**src/rtl/fp_result_collector_if.sv**
```systemverilog
// Handshake bundle between the FP add/sub pipeline, the result collector and its consumer.
// res_flags exists only when FP_COLLECT_FLAGS_EN is defined.
interface fp_result_collector_if #(
  parameter int DEPTH = 8
);
  localparam int CW = $clog2(DEPTH) + 1;

  logic          issue_valid;
  logic          issue_ready;
  logic          semnF;
  logic [7:0]    ExpF;
  logic [22:0]   mantisaF;
  logic          res_valid;
  logic          res_ready;
  logic [31:0]   res_data;
`ifdef FP_COLLECT_FLAGS_EN
  logic [2:0]    res_flags;
`endif
  logic [CW-1:0] count;

`ifdef FP_COLLECT_FLAGS_EN
  modport master (
    output issue_valid, semnF, ExpF, mantisaF, res_ready,
    input  issue_ready, res_valid, res_data, res_flags, count
  );
  modport slave (
    input  issue_valid, semnF, ExpF, mantisaF, res_ready,
    output issue_ready, res_valid, res_data, res_flags, count
  );
`else
  modport master (
    output issue_valid, semnF, ExpF, mantisaF, res_ready,
    input  issue_ready, res_valid, res_data, count
  );
  modport slave (
    input  issue_valid, semnF, ExpF, mantisaF, res_ready,
    output issue_ready, res_valid, res_data, count
  );
`endif
endinterface

```
**src/rtl/fp_result_collector.sv**
```systemverilog
// Tags issues into a free-running FP pipeline, captures results LAT edges later into a
// credit-protected FIFO. Define FP_COLLECT_FLAGS_EN to add {nan, inf, zero} flags per entry.
module fp_result_collector #(
  parameter int LAT   = 5,
  parameter int DEPTH = 8
) (
  input logic                  clk,
  input logic                  clear,
  fp_result_collector_if.slave bus
);
  localparam int AW = $clog2(DEPTH);
`ifdef FP_COLLECT_FLAGS_EN
  localparam int EW = 35;
`else
  localparam int EW = 32;
`endif

  logic [LAT-1:0] tag_reg;
  logic [LAT-1:0] tag_next;
  logic [AW-1:0]  wr_ptr_reg;
  logic [AW-1:0]  rd_ptr_reg;
  logic [AW-1:0]  rd_ptr_next;
  logic [AW:0]    count_reg;
  logic [EW-1:0]  head_reg;
  logic [EW-1:0]  entry;
  logic [EW-1:0]  mem [DEPTH];
  logic [31:0]    credit_used;
  logic           ready;
  logic           accept;
  logic           push;
  logic           pop;

  // Every set bit in the tag line is a result that will need a FIFO slot.
  always_comb begin
    credit_used = 32'(count_reg);
    for (int i = 0; i < LAT; i++) begin
      credit_used = credit_used + 32'(tag_reg[i]);
    end
  end

  assign ready       = credit_used < 32'(DEPTH);
  assign accept      = bus.issue_valid && ready;
  assign push        = tag_reg[LAT-1];
  assign pop         = (count_reg != '0) && bus.res_ready;
  assign rd_ptr_next = rd_ptr_reg + AW'(pop);

  generate
    if (LAT > 1) begin : g_shift
      assign tag_next = {tag_reg[LAT-2:0], accept};
    end else begin : g_single
      assign tag_next = accept;
    end
  endgenerate

`ifdef FP_COLLECT_FLAGS_EN
  logic flag_zero;
  logic flag_inf;
  logic flag_nan;
  assign flag_zero = (bus.ExpF == 8'd0)   && (bus.mantisaF == 23'd0);
  assign flag_inf  = (bus.ExpF == 8'd255) && (bus.mantisaF == 23'd0);
  assign flag_nan  = (bus.ExpF == 8'd255) && (bus.mantisaF != 23'd0);
  assign entry     = {flag_nan, flag_inf, flag_zero, bus.semnF, bus.ExpF, bus.mantisaF};
`else
  assign entry     = {bus.semnF, bus.ExpF, bus.mantisaF};
`endif

  always_ff @(posedge clk) begin
    if (push && !clear) begin
      mem[wr_ptr_reg] <= entry;
    end
  end

  always_ff @(posedge clk) begin
    if (clear) begin
      tag_reg    <= '0;
      wr_ptr_reg <= '0;
      rd_ptr_reg <= '0;
      count_reg  <= '0;
      head_reg   <= '0;
    end else begin
      tag_reg    <= tag_next;
      rd_ptr_reg <= rd_ptr_next;
      if (push) begin
        wr_ptr_reg <= wr_ptr_reg + 1'b1;
      end
      case ({push, pop})
        2'b10:   count_reg <= count_reg + 1'b1;
        2'b01:   count_reg <= count_reg - 1'b1;
        default: count_reg <= count_reg;
      endcase
      // The RAM read is registered, so a write landing on the new head must bypass it.
      if (push && (count_reg == (AW + 1)'(pop))) begin
        head_reg <= entry;
      end else begin
        head_reg <= mem[rd_ptr_next];
      end
    end
  end

  assign bus.issue_ready = ready;
  assign bus.res_valid   = (count_reg != '0);
  assign bus.res_data    = head_reg[31:0];
  assign bus.count       = count_reg;
`ifdef FP_COLLECT_FLAGS_EN
  assign bus.res_flags   = head_reg[34:32];
`endif
endmodule

```
**src/flat_wrapper.sv**
```systemverilog
// flat-port wrapper written by rule: the top's interface ports become plain ports
module fp_result_collector_flat 
#(
  parameter int LAT   = 5,
  parameter int DEPTH = 8
)
  (clk, clear, bus_issue_valid, bus_semnF, bus_ExpF, bus_mantisaF, bus_res_ready, bus_issue_ready, bus_res_valid, bus_res_data, bus_count);
  fp_result_collector_if #(.DEPTH(DEPTH)) bus_i ();
  input logic clk;
  input logic clear;
  input wire logic [$bits(bus_i.issue_valid)-1:0] bus_issue_valid;
  input wire logic [$bits(bus_i.semnF)-1:0] bus_semnF;
  input wire logic [$bits(bus_i.ExpF)-1:0] bus_ExpF;
  input wire logic [$bits(bus_i.mantisaF)-1:0] bus_mantisaF;
  input wire logic [$bits(bus_i.res_ready)-1:0] bus_res_ready;
  output wire logic [$bits(bus_i.issue_ready)-1:0] bus_issue_ready;
  output wire logic [$bits(bus_i.res_valid)-1:0] bus_res_valid;
  output wire logic [$bits(bus_i.res_data)-1:0] bus_res_data;
  output wire logic [$bits(bus_i.count)-1:0] bus_count;
  assign bus_i.issue_valid = bus_issue_valid;
  assign bus_i.semnF = bus_semnF;
  assign bus_i.ExpF = bus_ExpF;
  assign bus_i.mantisaF = bus_mantisaF;
  assign bus_i.res_ready = bus_res_ready;
  assign bus_issue_ready = bus_i.issue_ready;
  assign bus_res_valid = bus_i.res_valid;
  assign bus_res_data = bus_i.res_data;
  assign bus_count = bus_i.count;
  fp_result_collector #(.LAT(LAT), .DEPTH(DEPTH)) u_core (.clk(clk), .clear(clear), .bus(bus_i));
endmodule
```
**config.mk**
```make
export PLATFORM = ihp-sg13g2
export DESIGN_NAME = fp_result_collector_flat
export DESIGN_NICKNAME = d
export VERILOG_FILES = /design/src/rtl/fp_result_collector_if.sv /design/src/rtl/fp_result_collector.sv /design/src/flat_wrapper.sv
export SDC_FILE = /design/constraint.sdc
export NUM_CORES = 1
export LEC_CHECK = 0
export BUFFER_PORTS_ARGS = -buffer_cell sg13g2_buf_2
export CAP_MARGIN = 15
export CORE_MARGIN = 22
export CORE_UTILIZATION = 60
export DETAILED_ROUTE_END_ITERATION = 8
export PLACE_DENSITY = 0.81
export SYNTH_ARGS = -nofsm -noshare
export SYNTH_HDL_FRONTEND = slang
export SYNTH_SLANG_ARGS = --single-unit
```
**constraint.sdc**
```tcl
create_clock -name clk -period 2.55 [get_ports clk]
set_input_delay 0.1275 -clock clk [delete_from_list [all_inputs] [get_ports clk]]
set_output_delay 0.1275 -clock clk [all_outputs]
set_load 0.02 [all_outputs]
```
==> impl_metrics.toml <==
[outcome]
status = "complete, no violations"

[pwr]
leakagePower_nw = 1001
seqPwrFrac = 0.583
switching_share = 0.1788
p_int_mw = 9.638
max-vdd-ir-drop_v = 0.007319
power.switching_mw = 2.098
combPwrFrac = 0.087
power_per_cell_area_mw_per_mm2 = 362.7
p_clk_frac = 0.331

[layout]
syn2layout_area_growth_pct = 18.24
post-route-cell-area_mm2 = 0.03236
final_nets = 1899
fin_util = 0.7173
largest_register_ffs = 256
fillers = 1965
final_layout_size_suffix_gt1_frac = 0.07886
antennaDiodeCount = 0
final_cell_mix = "303 x dfrbpq_1, 303 x tiehi, 225 x mux2_1"

[placed_design]
io_buffers = 73
placed_cell_area_mm2 = 0.03023
dp_hpwl_um = 39730
place_ws_ns = 0.7661
routabilityCongestion = 0.4976

[critical_path]
path_max_fanout = 8
path_buf_inv = 3
startpoint_type = "register"
crit_path_max_incr_delay_ns = 0.34
cp.required_ns = 2.72
cpLargestDelayFamily = "buffers and inverters"
worstSetupEndpointType = "register"
cpMaxStageDelayCell = "nor4_2"
worst-setup-path-type = "reg2reg"
cp_cell_sequence = "nor4_2, nor2_2, buf_1, buf_1, and2_1, buf_1, a221oi_1, a221oi_1"
crit_top_cell = "buf_1"
cp.arrival_ns = 2.02

[route]
wl_metal2_um = 27320
vias = 11600
routedWlPerCell_um = 28.05
wl_metal4_um = 2367
via_per_inst = 6.224
ant_nets = 0
drt-pass1-iter-count = 5
drt-initial-drc-count = 682
dr_wl_metal3_um = 22510
drc = 0
drt_wl_total_um = 52280

[die]
io_pins = 74
initial_core_util = 0.6067
core.rowCount = 56
die_h_um = 257.6
nWellTaps = 0
die_w_um = 257.6
coreArea_mm2 = 0.04511
design.die.area_mm2 = 0.06634

[clocking]
clk_root_buffer_cell = "buf_8"
cts_setup_buffers = 0
cts_tree = "built"
clk_pin_slew_ns = 0.03
clock_path_buffers = 3
numCtsBuffers = 47
cts.sinks = 303
htreeDepth = 3
clk_latency_ns = 0.31

[timing]
setup_tns_ns = 0
drv_fanout = 0
slew_viol_final = 0
fin_crit_sh = 0.7262
final.hold.worst_slack_ns = 0.04015
hold_viol_final = 0
fin_ws_ns = 0.6981
skew_ns = 0.006355
fin_crit_ns = 1.852
rsz0062_at_grt = "false"
tightest_slew_ns = 0.6341
fmax_mhz = 540.0
slew_headroom = 0.7471
setup_viol_count_final = 0

[synth]
synth_ff_type = "dfrbpq_1"
avgSynthCellArea_um2 = 19.51
syn_inst = 1403
synth_area_leader_cell = "dfrbpq_1"
yosysWarnings = 1
synth.yosys.seq_area_share = 0.5424
synth_top_area_share = 0.5424
yosys_register_bits = 303
synth.area.top_cells = "dfrbpq_1 54%, mux2_1 15%, o21ai_1 6.3%"
synth_area_mm2 = 0.02737
ys_types = 34

[grt]
grt_pass1_wl_um = 81880
antenna_found_initial = 0
track_usage = 0.1043
grt_pass1_vias = 11670
gr-total-overflow = 0
grt_max_degree = 9

[worst_hold_path]
hp-class = "in2reg"

[job]
cap_violations = 0
==> cell usage after synthesis (11+ instances only) <==
cell type  instances
dfrbpq_1         303
mux2_1           225
nand2_1          223
o21ai_1          190
buf_1             78
a22oi_1           58
a221oi_1          40
inv_1             36
nand2b_1          36
nor2b_1           31
buf_2             29
nand4_1           29
nor4_1            25
mux4_1            16
nor2_1            16
a21oi_1           11
==> what timing repair did <==
action,CTS,global route
gates resized for setup,0,0
setup endpoints to repair,0,0
hold buffers,1,5
hold endpoints to repair,1,6
==> cell type report <==
cell class | instances | area [um2] | share of cell area
flip-flops and latches | 303 | 14840 | 0.4587
multi-input cells | 937 | 11150 | 0.3445
tie cells | 303 | 2199 | 0.06795
clock buffers | 49 | 2027 | 0.06263
repair buffers | 234 | 1932 | 0.05971
inverters | 37 | 206.8 | 0.006392
clock inverters | 1 | 5.443 | 0.0001682
==> stage by stage <==
| step | power [mW] | cells |
|---|---|---|
| floorplan | 7.594 | 1705 |
| global placement | 7.833 | 1808 |
| global route | 12.04 | 1864 |
| CTS | 11.74 | 1859 |
| detailed placement | 7.876 | 1808 |
| finish | 11.74 | 1864 |
==> path summary, 6_finish.rpt <==
check / from / to / slack (ns) / cells after the start
worst max-delay path: u_core.bus.count[3]$_SDFFE_PP0P_ / u_core.bus.res_data[3]$_SDFF_PP0_ / 0.70 / 8
worst min-delay path: bus_mantisaF[4] / u_core.mem[6][4]$_DFFE_PP_ / 0.04 / 2
worst max register to register: u_core.bus.count[3]$_SDFFE_PP0P_ / u_core.bus.res_data[3]$_SDFF_PP0_ / 0.70 / 8
worst min register to register: u_core.mem[2][28]$_DFFE_PP_ / u_core.mem[2][28]$_DFFE_PP_ / 0.28 / 2
==> routing by layer <==
metal   vias to the layer above  share of wire  track usage
Metal3                      385           0.43       0.1610
Metal4                       12          0.045     0.005567
Metal5                        -         0.0016            0
Metal1                     5889              -            -
Metal2                     5316           0.52       0.2623
==> cells by family after synthesis <==
kind of cell,Yosys count,synth area share
compound gates,301,0.1118
simple gates,382,0.1172
mux,241,0.1715
xor+xnor,13,0.006895
other cells,1,0.0002652
buf+inv,162,0.05006
flops,303,0.5424
==> power groups by stage <==
stage	registers (mW)	logic (mW)	clock network [mW]
after floorplan	6.88	0.710	0
after detailed placement	6.89	0.985	0
after global placement	6.88	0.952	0
after global routing	6.86	1.11	4.07
after CTS	6.84	0.994	3.91
final	6.84	1.02	3.88
(Power assumes the default switching activity.)
